`src/rtl/gray_frame_seq_pkg.sv`:
```
// gray_frame_seq_pkg
//   Shared definitions for the grayscale->sobel frame sequencer:
//   FSM state encoding (3 bits, IDLE=0 .. ABORTED=4) and the positions
//   of the end-of-line / end-of-frame tag bits above the pixel byte.
package gray_frame_seq_pkg;

  typedef enum logic [2:0] {
    ST_IDLE    = 3'd0,
    ST_RUN     = 3'd1,
    ST_FLUSH   = 3'd2,
    ST_DONE    = 3'd3,
    ST_ABORTED = 3'd4
  } seq_state_t;

  // Tag bits sit directly above the pixel: {eof, eol, pixel}.
  function automatic int unsigned eol_bit(input int unsigned dwidth);
    return dwidth;
  endfunction

  function automatic int unsigned eof_bit(input int unsigned dwidth);
    return dwidth + 1;
  endfunction

endpackage

```
`src/rtl/gray_frame_seq_pixel_xy_counter.sv`:
```
// pixel_xy_counter
//   Column/row position of the next pixel in a WIDTH x HEIGHT frame.
//   Ports:
//     clock, reset   rising-edge clock, async active-low reset
//     inc            advance one pixel (col wraps and bumps row; last pixel
//                    clears both)
//     clr            force col=row=0 (priority over inc)
//     col, row       current position
//     last_col       col == WIDTH-1
//     last_pix       last column of the last row
module pixel_xy_counter #(
  parameter int WIDTH  = 720,
  parameter int HEIGHT = 540,
  localparam int CW = $clog2(WIDTH),
  localparam int RW = $clog2(HEIGHT)
) (
  input  logic          clock,
  input  logic          reset,
  input  logic          inc,
  input  logic          clr,
  output logic [CW-1:0] col,
  output logic [RW-1:0] row,
  output logic          last_col,
  output logic          last_pix
);

  always_comb begin
    last_col = (col == CW'(WIDTH - 1));
    last_pix = last_col && (row == RW'(HEIGHT - 1));
  end

  always_ff @(posedge clock or negedge reset) begin
    if (!reset) begin
      col <= '0;
      row <= '0;
    end else if (clr) begin
      col <= '0;
      row <= '0;
    end else if (inc) begin
      if (last_pix) begin
        col <= '0;
        row <= '0;
      end else if (last_col) begin
        col <= '0;
        row <= row + RW'(1);
      end else begin
        col <= col + CW'(1);
      end
    end
  end

endmodule

```
`src/rtl/gray_frame_seq.sv`:
```
// gray_frame_seq
//   Moves exactly WIDTH*HEIGHT pixels from the grayscale output FIFO (FWFT)
//   to the sobel input FIFO, tagging each with {eof, eol}. An abort drains
//   the rest of the frame from the input FIFO so the stream stays aligned.
//   Ports:
//     clock, reset      rising-edge clock, async active-low reset
//     start, abort      1-cycle control pulses
//     busy              registered, high in RUN or FLUSH
//     frame_done        registered pulse after the last pixel is written
//     frame_aborted     registered pulse after the flush finishes
//     col, row          position of the next pixel
//     fifo_in_*         input FIFO (read strobe is combinational)
//     fifo_out_*        output FIFO (write strobe is combinational)
module gray_frame_seq
  import gray_frame_seq_pkg::*;
#(
  parameter int DWIDTH = 8,
  parameter int WIDTH  = 720,
  parameter int HEIGHT = 540,
  localparam int CW = $clog2(WIDTH),
  localparam int RW = $clog2(HEIGHT)
) (
  input  logic              clock,
  input  logic              reset,
  input  logic              start,
  input  logic              abort,
  output logic              busy,
  output logic              frame_done,
  output logic              frame_aborted,
  output logic [CW-1:0]     col,
  output logic [RW-1:0]     row,
  output logic              fifo_in_rd_en,
  input  logic [DWIDTH-1:0] fifo_in_dout,
  input  logic              fifo_in_empty,
  output logic              fifo_out_wr_en,
  output logic [DWIDTH+1:0] fifo_out_din,
  input  logic              fifo_out_full
);

  localparam int unsigned EOL_BIT = eol_bit(DWIDTH);
  localparam int unsigned EOF_BIT = eof_bit(DWIDTH);

  seq_state_t state, state_nxt;
  logic       xfer;
  logic       last_col;
  logic       last_pix;

  pixel_xy_counter #(
    .WIDTH (WIDTH),
    .HEIGHT(HEIGHT)
  ) u_xy (
    .clock   (clock),
    .reset   (reset),
    .inc     (fifo_in_rd_en),
    .clr     (state == ST_IDLE),
    .col     (col),
    .row     (row),
    .last_col(last_col),
    .last_pix(last_pix)
  );

  // Strobes: in RUN a pixel moves only when both sides are ready; in FLUSH
  // pixels are read and dropped.
  always_comb begin
    xfer           = (state == ST_RUN) && !fifo_in_empty && !fifo_out_full;
    fifo_out_wr_en = xfer;
    fifo_in_rd_en  = xfer || ((state == ST_FLUSH) && !fifo_in_empty);
  end

  always_comb begin
    fifo_out_din               = '0;
    fifo_out_din[DWIDTH-1:0]   = fifo_in_dout;
    fifo_out_din[EOL_BIT]      = last_col;
    fifo_out_din[EOF_BIT]      = last_pix;
  end

  // A final transfer wins over a coincident abort.
  always_comb begin
    state_nxt = state;
    unique case (state)
      ST_IDLE:    if (start && !abort) state_nxt = ST_RUN;
      ST_RUN: begin
        if (xfer && last_pix)  state_nxt = ST_DONE;
        else if (abort)        state_nxt = ST_FLUSH;
      end
      ST_FLUSH:   if (fifo_in_rd_en && last_pix) state_nxt = ST_ABORTED;
      ST_DONE:    state_nxt = ST_IDLE;
      ST_ABORTED: state_nxt = ST_IDLE;
      default:    state_nxt = ST_IDLE;
    endcase
  end

  // Status outputs are registered from the next state so they line up
  // exactly with the state they report.
  always_ff @(posedge clock or negedge reset) begin
    if (!reset) begin
      state         <= ST_IDLE;
      busy          <= 1'b0;
      frame_done    <= 1'b0;
      frame_aborted <= 1'b0;
    end else begin
      state         <= state_nxt;
      busy          <= (state_nxt == ST_RUN) || (state_nxt == ST_FLUSH);
      frame_done    <= (state_nxt == ST_DONE);
      frame_aborted <= (state_nxt == ST_ABORTED);
    end
  end

endmodule

```
`config.mk`:
```
export PLATFORM = ihp-sg13g2
export DESIGN_NAME = gray_frame_seq
export DESIGN_NICKNAME = d
export VERILOG_FILES = /design/src/rtl/gray_frame_seq_pkg.sv /design/src/rtl/gray_frame_seq_pixel_xy_counter.sv /design/src/rtl/gray_frame_seq.sv
export SDC_FILE = /design/constraint.sdc
export NUM_CORES = 1
export LEC_CHECK = 0
export BUFFER_PORTS_ARGS = -buffer_cell sg13g2_buf_4
export CORE_MARGIN = 24
export CORE_UTILIZATION = 45
export DETAILED_ROUTE_END_ITERATION = 10
export GPL_ROUTABILITY_DRIVEN = 1
export MAX_ROUTING_LAYER = Metal4
export PLACE_DENSITY_LB_ADDON = 0.2
export SLEW_MARGIN = 20
export SYNTH_ARGS = -nofsm -noshare
export SYNTH_HDL_FRONTEND = slang
export SYNTH_SLANG_ARGS = --single-unit
```
`constraint.sdc`:
```
create_clock -name clock -period 1.2 [get_ports clock]
set_input_delay 0.12 -clock clock [delete_from_list [all_inputs] [get_ports clock]]
set_output_delay 0.12 -clock clock [all_outputs]
set_load 0.01 [all_outputs]
```
### Word-level counts from Yosys, hierarchy flattened

Index checks and enable logic that the tools add are counted.

| word-level totals | value |
|---|---|
| register bits | 26 |
| bits of input ports | 14 |
| output and inout port bits | 35 |
| word-level logic and storage cells | 45 |

| operators by class | value |
|---|---|
| add/subtract/negate cells | 2 |
| equal/unequal tests | 8 |
| muxes and demuxes | 13 |
| reduce and logical (&&, ||, !) cells | 16 |

Operator list:

| cell | number |
|---|---|
| 2-to-1 mux 10 bit | 8 |
| adder 10 x 1 -> 10 bit (second input constant) | 2 |
| == test 10 bit (second input constant) | 2 |
| 2-to-1 mux 3 bit | 4 |
| == test 3 x 2 -> 1 bit (second input constant) | 3 |
| case mux 3 bit (3 select lines) | 1 |
| logical AND 1 bit | 7 |
| == test 3 x 1 -> 1 bit (second input constant) | 2 |
| == test 3 bit (second input constant) | 1 |
| logical NOT 1 bit | 3 |
| logical NOT 3 bit | 1 |
| nonzero test 3 bit | 1 |
| logical OR 1 bit | 2 |
| AND reduction 2 bit | 1 |
| nonzero test 2 bit | 1 |

### Logic depth before layout (Yosys ltp)

Gate-level depths: netlist of the first run.

| logic depth | value |
|---|---|
| depth after elaboration | 9 |
| depth in mapped cells | 9 |
| mapped depth without buffers | 5 |

### Cells and area by module

A second synthesis of the first run with hierarchy kept.

| unflattened totals | value |
|---|---|
| cell total of the unflattened synthesis | 146 |
| area total of the unflattened synthesis | 2,395.0 sq um |

By module, submodules not included:

| module | times used | cells an instance | area an instance (sq um) | seq. area each (sq um) |
|---|---|---|---|---|
| pixel_xy_counter | 1 | 110 | 1,872.5 | 979.8 |
| gray_frame_seq | 1 | 36 | 522.5 | 244.9 |

### Worst setup path before layout of the first run

Ideal clock, no wire load.

| timing | value |
|---|---|
| path type | flip-flop to flip-flop |
| start | reg u_xy.col[0] |
| end | reg u_xy.row[4] |
| setup time | 0.135 ns |
| data arrival time | 1.088 ns |
| data required time | 1.065 ns |
| setup slack | -0.023 ns |
| cell stages (with the launch flop) | 8 |
| clock period less this slack | 1.223 ns |
| cell sequence | dfrbpq_1 -> and4_2 -> and4_2 -> nand3_1 -> buf_4 -> buf_16 -> nor2b_1 -> nor4_2 |

| between the ends | value |
|---|---|
| longest elaborated chain between the ends | 5 |

Ends and longest elaborated chain:

| item | RTL line | RTL |
|---|---|---|
| start: declaration | gray_frame_seq_pixel_xy_counter.sv:21 | `output logic [CW-1:0] col,` |
| start signal: assignment | gray_frame_seq_pixel_xy_counter.sv:47 | `col <= col + CW'(1);` |
| == test 10 bit (*) | gray_frame_seq_pixel_xy_counter.sv:28 | `last_col = (col == CW'(WIDTH - 1));` |
| logical AND 1 bit | gray_frame_seq_pixel_xy_counter.sv:29 | `last_pix = last_col && (row == RW'(HEIGHT - 1));` |
| 2-to-1 mux 10 bit | gray_frame_seq_pixel_xy_counter.sv:40 | `if (last_pix) begin` |
| 2-to-1 mux 10 bit | gray_frame_seq_pixel_xy_counter.sv:39 | `end else if (inc) begin` |
| 2-to-1 mux 10 bit | gray_frame_seq_pixel_xy_counter.sv:36 | `end else if (clr) begin` |
| end signal: assignment | gray_frame_seq_pixel_xy_counter.sv:45 | `row <= row + RW'(1);` |
| end: declaration | gray_frame_seq_pixel_xy_counter.sv:22 | `output logic [RW-1:0] row,` |

Mark *: on every way between the ends. The rest lies on a longest branch, timed or not. The select of a mux whose other input is x is not followed.
A chain may end at the register's enable or synchronous reset.

### Worst setup path in the final report of the first run

| timing | value |
|---|---|
| start | reg u_xy.col[0] |
| end | reg u_xy.row[7] |

Same word-level chain as after synthesis.

==> flow_metrics.tcl, run 1 <==
set metrics [dict create \
    status "finished with violations" \
    violations "negative setup slack" \
    critPathRequiredTime_ns 1.27 \
    grt_pass1_vias 1393 \
    fmax_ghz 0.8062 \
    min_period_over_period_pct 103.4 \
    placementRows 19 \
    dr_total_vias 1367 \
    dr.pass1.iters 4 \
    grt_usage_pct 7.097 \
    hold_path.class "input port to asynchronous set/reset pin" \
    ant_nets 0 \
    crit_fanout 3 \
    area_growth_pct 32.58 \
    syn_area_mm2 0.002635 \
    hpwl_um 4447 \
    clkSinkCount 25 \
    synth-seq-cells 25 \
    die_y_um 124.5 \
    crit_type "flop to flop" \
    grt_pass1_wl_um 9007 \
    tightestPinTransition_ns 0.2428 \
    slew_violations 0 \
    drv_fanout 0 \
    io_pins 49 \
    cts_made_buffers 5 \
    gp_congestion 0.6472 \
    worst_setup_path_end_kind "flop" \
    cap_violations 0 \
    antenna_found_initial 0 \
    p_leak_nw 146.8 \
    crit_path_start_kind "flop" \
    pre_cts_ws_ns -0.04723 \
    synth_cell_types 27 \
    hold_violations 0 \
    syn_inst 161 \
    syn_nets 175 \
    diodes 0 \
    worst_slack_ns -0.04042 \
    syn_area_per_cell_um2 16.36 \
    io_buffers 32 \
    wirelength_um 5668 \
    n_tap_cell 0 \
    powerDensity_mw_per_mm2 571.3 \
    max_slew_margin_pct 90.32 \
    synth_ff_type "dfrbpq_1" \
    clk_pin_slew_ns 0.05 \
    layout_commonest_cell "buf_4" \
    drtIter0Drc 120 \
    arrival_ns 1.31 \
    viasPerCell 5.892 \
    drive_gt1_share_pct 28.02 \
    clockBufferDepth 2 \
    synth.yosys.warnings 1 \
    h-tree-depth 2 \
    worst_hold_slack_ns 0.1254 \
    die_w_um 124.5 \
    setup_viol 6 \
    rsz0062_at_grt "true" \
    fin_crit_ns 1.240 \
    wl_per_cell_um 24.43 \
    cts_tree "done" \
    num-nets-final 245 \
    drc 0 \
    most-common-layout-cells "38 x buf_4, 37 x buf_1, 21 x dfrbpq_1" \
    root_buffer "buf_4" \
    coreArea_mm2 0.005481 \
    grt-ovfl-total 0 \
    dieArea_mm2 0.01550 \
    start_util_pct 48.06 \
    peakVddDrop_v 0.005022 \
    finalPower_mw 1.995 \
    grt_start_max_net_pins 9 \
    ys_seq_area_share_pct 46.49 \
    clkLatencyLatePin_ns 0.19 \
    clock_skew_ns 0.002809 \
]
cells by family (layout without fill, tap and decap cells):
logic type                after synthesis  count (layout)  share of synthesized area, %
and+or+nand+nor                        83              83                         30.44
DFF                                    25              25                         46.49
buffers and inverters                  19              90                         7.094
AOI/OAI and AO/OA                      18              18                         6.474
xor gates and xnor gates               11              11                         6.061
muxes                                   5               5                         3.444
power by group:
part           switching [mW]  internal, mW
sequential             0.0261          1.20
clock                   0.183         0.162
combinational           0.243         0.182
stage by stage:
stage	cell area (um2)	utilization [%]	instances	TNS (ns)
floorplan	2642	-	161	0
global placement	3204	58.46	214	-0.005617
detailed placement	3204	58.46	214	-0.05206
CTS	3369	61.47	228	-0.009703
global route	3493	63.72	232	-0.7469
finish	3493	63.72	232	-0.08773
metal layers:
metal | vias to the layer above | global-route usage [%] | routed length, um
Metal1 | 711 | - | -
Metal2 | 626 | 13.02 | 3079
Metal3 | 30 | 7.885 | 2474
Metal4 | 0 | 0.1483 | 114
Metal5 | - | - | 0
layout make-up:
cell class / count / area [um2]
Fill cell: 290 / 1989
Clock buffer: 5 / 72.58
Sequential cell: 25 / 1232
Multi-Input combinational cell: 117 / 1256
Timing Repair Buffer: 78 / 892.7
Clock inverter: 3 / 16.33
Inverter: 4 / 23.59
flip-flops by register name, summed over array words and instances, names as in the netlist:
register	cells
frame_aborted	1
frame_done	1
u_xy.col	10
state	2
busy	1
u_xy.row	10
path summary, 6_finish.rpt:
kind                                   from  slack, ns             to  depth (start not counted)
worst max-delay path            u_xy.col[0]      -0.04    u_xy.row[7]                          7
worst min-delay path                  reset       0.13    u_xy.row[4]                          1
worst max register to register  u_xy.col[0]      -0.04    u_xy.row[7]                          7
worst min register to register  u_xy.row[4]       0.35  frame_aborted                          2
max in group asynchronous             reset       0.77  frame_aborted                          2
min in group clock                    abort       0.13       state[1]                          3
timing repair:
action / in CTS / in global routing
hold buffers: 0 / 0
setup endpoints to repair: 5 / 19
setup buffers: 6 / 5
resized for setup: 7 / 17
cloned: 0 / 0
pin swaps: 2 / 9
synthesized netlist by cell type (4+ instances only):
master    instances  area (um2)
a21oi_1           6       54.43
and2_1            4       36.29
and3_1            4       50.80
buf_1            10       72.58
dfrbpq_1         25        1225
inv_1             4       21.77
mux2_1            5       90.72
nand2_1          10       72.58
nand3_1          11       99.79
nand4_1           7       76.20
nor2_1           17       123.4
nor2b_1           6       54.43
nor3_1            6       54.43
o21ai_1          10       90.72
or3_1             4       50.80
xor2_1           11       159.7
critical path, stage by stage (launching register included):
cell and delay [ns]:
dfrbpq_2 0.19, and4_2 0.20, and4_2 0.20, buf_8 0.09
nand4_1 0.10, buf_2 0.12, or3_1 0.15, a21oi_2 0.07
Power figures use the tool's default switching activity.
==> inputs of run 2 (changes only) <==
--- a/config.mk
+++ b/config.mk
@@ -5,6 +5,7 @@
 export SDC_FILE = /design/constraint.sdc
 export NUM_CORES = 1
 export LEC_CHECK = 0
+export ABC_AREA = 1
 export BUFFER_PORTS_ARGS = -buffer_cell sg13g2_buf_4
 export CORE_MARGIN = 24
 export CORE_UTILIZATION = 45
==> run 2 against run 1 <==
The flow now finishes without violations. Clock power hardly changed. Critical path depth stayed put. Clock skew is 0.0012 ns higher. Count of clock-buffer cells in the layout stayed put. Non-clock buffer count is 16 lower. Area after synthesis is 4.5% lower. Sequential share of layout area is 2.3 points higher. Flip-flop and latch count stayed put. Sequential power is 7% higher. Largest cell class is now flip-flops and latches.
==> flow_metrics.tcl, run 2 <==
set metrics [dict create \
    reg_top3 "u_xy.col: 10 flops, u_xy.row: 10 flops, state: 2 flops" \
    cts_tree "done" \
    clkSinkCount 25 \
    arrival_ns 1.03 \
    critPathRequiredTime_ns 1.08 \
    max_slew_margin_pct 90.34 \
    slew_violations 0 \
    path_delay_family "simple AND/OR/NAND/NOR gates" \
    syn_inst 183 \
    tightestPinTransition_ns 0.2422 \
    crit_buf_inv 3 \
    regToRegEndpoint "u_xy.row[8]" \
    hpwl_um 4205 \
    antenna_found_initial 0 \
    synth_largest_area_cell "dfrbpq_1" \
    synth.yosys.warnings 1 \
    drv_fanout 0 \
    wl_per_cell_um 21.77 \
    yosysTopAreaCellShare_pct 48.70 \
    min_period_over_period_pct 95.50 \
    yosys.area_share.simple_pct 33.69 \
    syn_nets 197 \
    peakVddDrop_v 0.006321 \
    crit_fanout 4 \
    placementRows 19 \
    syn_area_mm2 0.002515 \
    crit_type "flop to primary output" \
    crit_slowest_cell "dfrbpq_2" \
    syn_area_per_cell_um2 13.74 \
    dr.pass1.iters 4 \
    status "finished clean" \
    clock_skew_ns 0.003962 \
    diodes 0 \
    synthMuxAreaShare_pct 0 \
    cap_violations 0 \
    placed_area_mm2 0.003052 \
    yosys-top-cells-area "dfrbpq_1 49%, nand2_1 9.8%, nor2_1 8.9%, inv_1 4.3%, a21oi_1 3.2%" \
    most-common-layout-cells "36 x buf_4, 29 x nand2_1, 28 x buf_1" \
    r2r-start "u_xy.row[1]" \
    clk_pin_slew_ns 0.05 \
    powerDensity_mw_per_mm2 715.1 \
    die_w_um 122.8 \
    rsz0062_at_grt "true" \
    io_pins 49 \
    r2r_slack_ns 0.08 \
    synth_ff_type "dfrbpq_1" \
    p_leak_nw 141.7 \
    coreArea_mm2 0.005343 \
    final_area_mm2 0.003284 \
    clockBufferDepth 2 \
    rr_worst_depth 8 \
    drc 0 \
    clkLatencyLatePin_ns 0.19 \
    grt_usage_pct 6.657 \
    root_buffer "buf_4" \
    crit_path_start_kind "flop" \
    grt_pass1_wl_um 8388 \
    grt_start_max_net_pins 9 \
    area_growth_pct 30.59 \
    fin_util_pct 61.46 \
    crit_path_max_incr_delay_ns 0.20 \
    yosys.area_share.xor_xnor_pct 1.732 \
    die_y_um 122.8 \
    start_util_pct 47.06 \
    grt-ovfl-total 0 \
    synth_common_cells "34 x nand2_1, 31 x nor2_1, 25 x dfrbpq_1" \
    dr_total_vias 1341 \
    viasPerCell 5.519 \
    crit_chain "nand2_2, inv_2, nand3_1, nor2_2, buf_2, and3_2, buf_8" \
    synth-seq-cells 25 \
    gp_congestion 0.6593 \
    cts_hold_buf 0 \
    num-nets-final 256 \
    ys_seq_area_share_pct 48.70 \
    synth_cell_types 23 \
    wirelength_um 5290 \
    synth_compound_area_share_pct 7.071 \
    drtIter0Drc 93 \
    worst_setup_path_end_kind "primary output" \
    layout_commonest_cell "buf_4" \
    ant_nets 0 \
    fmax_ghz 0.8726 \
    yosysMostFrequentCell "nand2_1" \
    hold_path.class "input port to asynchronous set/reset pin" \
    grt_pass1_vias 1342 \
    cts_made_buffers 5 \
    hold_violations 0 \
    setup_viol 0 \
    synth_comb_area_leader "simple AND/OR/NAND/NOR gates" \
    io_buffers 32 \
    n_tap_cell 0 \
    h-tree-depth 2 \
    dieArea_mm2 0.01507 \
    fin_crit_ns 1.146 \
    drive_gt1_share_pct 29.63 \
]
[run 2: metrics by stage]
step	total power [mW]	hold slack [ns]	worst slack, ns	instances	setup TNS (ns)
after global routing	2.479	0.09582	-0.04659	243	-0.1081
after CTS	2.311	0.1025	0.01209	234	0
after floorplan	1.669	0.2170	0.02187	183	0
after global placement	1.952	0.2401	0.08730	225	0
final	2.349	0.1080	0.05401	243	0
after detailed placement	1.960	0.2401	0.03747	225	0
[run 2: how the worst max path moves through the flow]
stage | from | slack (ns) | end | depth (start not counted)
finish | u_xy.col[7] | 0.05 | fifo_out_din[9] | 7
global route | u_xy.col[9] | -0.05 | fifo_out_din[9] | 7
CTS | u_xy.col[6] | 0.01 | fifo_out_din[9] | 7
detailed placement | state[1] | 0.04 | u_xy.row[9] | 10
global placement | u_xy.col[2] | 0.09 | u_xy.row[9] | 10
floorplan | frame_aborted | 0.02 | u_xy.row[9] | 9
[run 2: logic make-up after synthesis]
family,Yosys count
buffers and inverters,35
xor gates and xnor gates,3
AOI/OAI and AO/OA,19
DFF,25
and+or+nand+nor,101
[run 2: repair_timing]
action	CTS	global route
pin swaps	0	5
endpoints found under the setup margin	1	15
setup buffers	1	9
gates resized for setup	1	20
[run 2: where the power goes]
part | total [mW] | switching, mW | internal [mW]
combinational | 0.689 | 0.411 | 0.278
sequential | 1.31 | 0.0508 | 1.26
clock | 0.346 | 0.184 | 0.162
total | 2.35 | 0.645 | 1.70
[run 2: routing by layer]
layer	share of wire (%)	wire (um)	GRT usage, %
Metal3	44	2310	7.419
Metal4	3.0	159	0.2103
Metal2	53	2820	12.11
Metal5	0	0	-
[run 2: layout make-up]
cell class	count	area, um2
Fill cell	316	2059
Sequential cell	25	1234
Multi-Input combinational cell	123	1118
Timing Repair Buffer	62	694.9
Inverter	25	148.8
Clock buffer	5	72.58
Clock inverter	3	16.33
==> inputs of run 3 (changes only) <==
--- a/config.mk
+++ b/config.mk
@@ -8,7 +8,7 @@
 export ABC_AREA = 1
 export BUFFER_PORTS_ARGS = -buffer_cell sg13g2_buf_4
 export CORE_MARGIN = 24
-export CORE_UTILIZATION = 45
+export CORE_UTILIZATION = 46
 export DETAILED_ROUTE_END_ITERATION = 10
 export GPL_ROUTABILITY_DRIVEN = 1
 export MAX_ROUTING_LAYER = Metal4
==> run 3 against run 2 <==
Global-route usage grew 0.55 points. Hold slack improved by 0.018 ns. Flip-flop and latch count did not move. Clock power is 2% higher. Die area shrank 1.3%. Core utilization is 3.5 points higher. Non-clock buffer count shrank 4. Critical path depth up 3. Critical endpoint is now u_xy.row[9]. Largest cell class unchanged.
==> flow_metrics.tcl, run 3 (synthesis results as in run 2) <==
set metrics [dict create \
    post-place-cells 221 \
    grt_pass1_wl_um 8128 \
    gp_congestion 0.6061 \
    layout_commonest_cell "buf_4" \
    io_buffers 32 \
    clkSinkCount 25 \
    drv_fanout 0 \
    route.metal4.wl_um 245 \
    multi_input_area_mm2 0.001109 \
    arrival_ns 1.24 \
    die_w_um 121.9 \
    slew_violations 0 \
    seqPwrFrac_pct 56.3 \
    root_buffer "buf_4" \
    n_tap_cell 0 \
    wirelength_um 5449 \
    r2r-start "u_xy.col[7]" \
    rsz0062_at_grt "true" \
    rr_worst_depth 10 \
    fmax_ghz 0.8624 \
    grt_usage_pct 7.202 \
    regToRegEndpoint "u_xy.row[9]" \
    tightestPinTransition_ns 0.2402 \
    dr_total_vias 1342 \
    clkLatencyLatePin_ns 0.20 \
    worst_setup_path_end_kind "flop" \
    io_pins 49 \
    num-nets-final 252 \
    p_sw_uw 642.0 \
    drtIter0Drc 82 \
    hpwl_um 4246 \
    cts_made_buffers 5 \
    cts_tree "done" \
    hold_path.class "input port to asynchronous set/reset pin" \
    powerDensity_mw_per_mm2 714.8 \
    h-tree-depth 2 \
    r2r_slack_ns 0.04 \
    wl_metal2_um 2891 \
    cap_violations 0 \
    viasPerCell 5.615 \
    grt_start_max_net_pins 9 \
    antenna_found_initial 0 \
    wl_per_cell_um 22.80 \
    min_period_over_period_pct 96.63 \
    max_slew_margin_pct 90.42 \
    diodes 0 \
    setup_viol 0 \
    area_growth_pct 29.87 \
    hold_violations 0 \
    die_y_um 121.9 \
    peakVddDrop_v 0.01008 \
    cts_hold_buf 0 \
    clock_skew_ns 0.004312 \
    dieArea_mm2 0.01487 \
    placementRows 18 \
    coreArea_mm2 0.005030 \
    status "finished clean" \
    instances_no_fill 239 \
    critPathRequiredTime_ns 1.28 \
    crit_path_start_kind "flop" \
    most-common-layout-cells "36 x buf_4, 32 x nand2_1, 24 x nor2_1" \
    finalPower_mw 2.334 \
    finalSetupTns_ns 0 \
    crit_fanout 5 \
    ant_nets 0 \
    start_util_pct 50.00 \
    seqCellArea_mm2 0.001236 \
    grt_pass1_vias 1265 \
    reg_top3 "u_xy.col: 10 flops, u_xy.row: 10 flops, state: 2 flops" \
    drive_gt1_share_pct 30.54 \
    p_leak_nw 124.8 \
    fin_crit_ns 1.160 \
    wl_metal3_um 2312 \
    clockBufferDepth 2 \
    clock_power_share_pct 15.1 \
    drc 0 \
    dr.pass1.iters 4 \
    clk_pin_slew_ns 0.05 \
    p_int_mw 1.692 \
    nFillCells 290 \
    p_comb_share_pct 28.6 \
    grt-ovfl-total 0 \
    sw_frac_of_total_pct 27.50 \
    crit_type "flop to flop" \
]
[run 3: changes by cell type in the layout (fill, tap and decap cells not counted)]
cell / change
a21oi_1: +1
a21oi_2: -1
buf_1: -5
buf_8: +1
dfrbpq_1: -1
dfrbpq_2: +1
inv_1: -1
inv_2: +1
nand2_1: +3
nand2_2: -3
nor2_1: -3
nor2_2: +3
nor2b_1: +1
nor2b_2: -1
[run 3: how the worst max path moves through the flow]
| stage | from | to | slack, ns | depth (start not counted) |
|---|---|---|---|---|
| after floorplan | frame_aborted | u_xy.row[9] | 0.02 | 9 |
| after global placement | state[1] | u_xy.row[1] | 0.06 | 10 |
| after detailed placement | u_xy.col[1] | busy | 0.04 | 11 |
| after CTS | u_xy.col[2] | fifo_out_din[9] | 0.001 | 7 |
| after global routing | state[1] | u_xy.row[9] | -0.06 | 10 |
| final | u_xy.col[7] | u_xy.row[9] | 0.04 | 10 |
[run 3: power by group through the flow]
| stage | logic, mW | registers, mW | clock network [mW] |
|---|---|---|---|
| final | 0.668 | 1.31 | 0.354 |
| after global routing | 0.743 | 1.32 | 0.395 |
| after CTS | 0.608 | 1.31 | 0.363 |
| after detailed placement | 0.605 | 1.33 | 0 |
| after global placement | 0.602 | 1.32 | 0 |
| after floorplan | 0.334 | 1.33 | 0 |
[run 3: cell type report]
class | instances | area share (%)
Multi-Input combinational cell | 123 | 33.94
Timing Repair Buffer | 58 | 20.89
Inverter | 25 | 4.611
Sequential cell | 25 | 37.83
Clock inverter | 3 | 0.5000
Clock buffer | 5 | 2.222
[run 3: what timing repair did]
| action | in CTS | in global routing |
|---|---|---|
| setup buffers | 0 | 10 |
| endpoints found under the hold margin | 0 | 0 |
| gates cloned | 0 | 0 |
| setup endpoints to repair | 1 | 15 |
| gates resized for setup | 4 | 19 |
| pin swaps | 0 | 8 |
[run 3: stage by stage]
| stage | hold slack [ns] | util, % | worst slack (ns) | instance area [um2] |
|---|---|---|---|---|
| after floorplan | 0.2170 | - | 0.02187 | 2515 |
| after global placement | 0.2400 | 60.10 | 0.06117 | 3023 |
| after detailed placement | 0.2400 | 60.10 | 0.04322 | 3023 |
| after CTS | 0.1229 | 61.98 | 0.001078 | 3117 |
| after global routing | 0.1164 | 64.94 | -0.05853 | 3266 |
| final | 0.1261 | 64.94 | 0.04044 | 3266 |
[run 3: routing by layer]
| metal | share of wire [%] | GRT usage (%) |
|---|---|---|
| Metal3 | 42 | 7.734 |
| Metal5 | 0 | - |
| Metal2 | 53 | 13.51 |
| Metal4 | 4.5 | 0.1940 |
[run 3: critical path, cell delays in order, from the launching register on]
cell and delay [ns]:
dfrbpq_2 0.20, nand2_2 0.05, inv_2 0.03, nand3_1 0.10, nor2_2 0.11, nor2_2 0.06
nor2_2 0.14, nand3_1 0.16, nand2_1 0.07, nand2_1 0.05, nor2_1 0.06
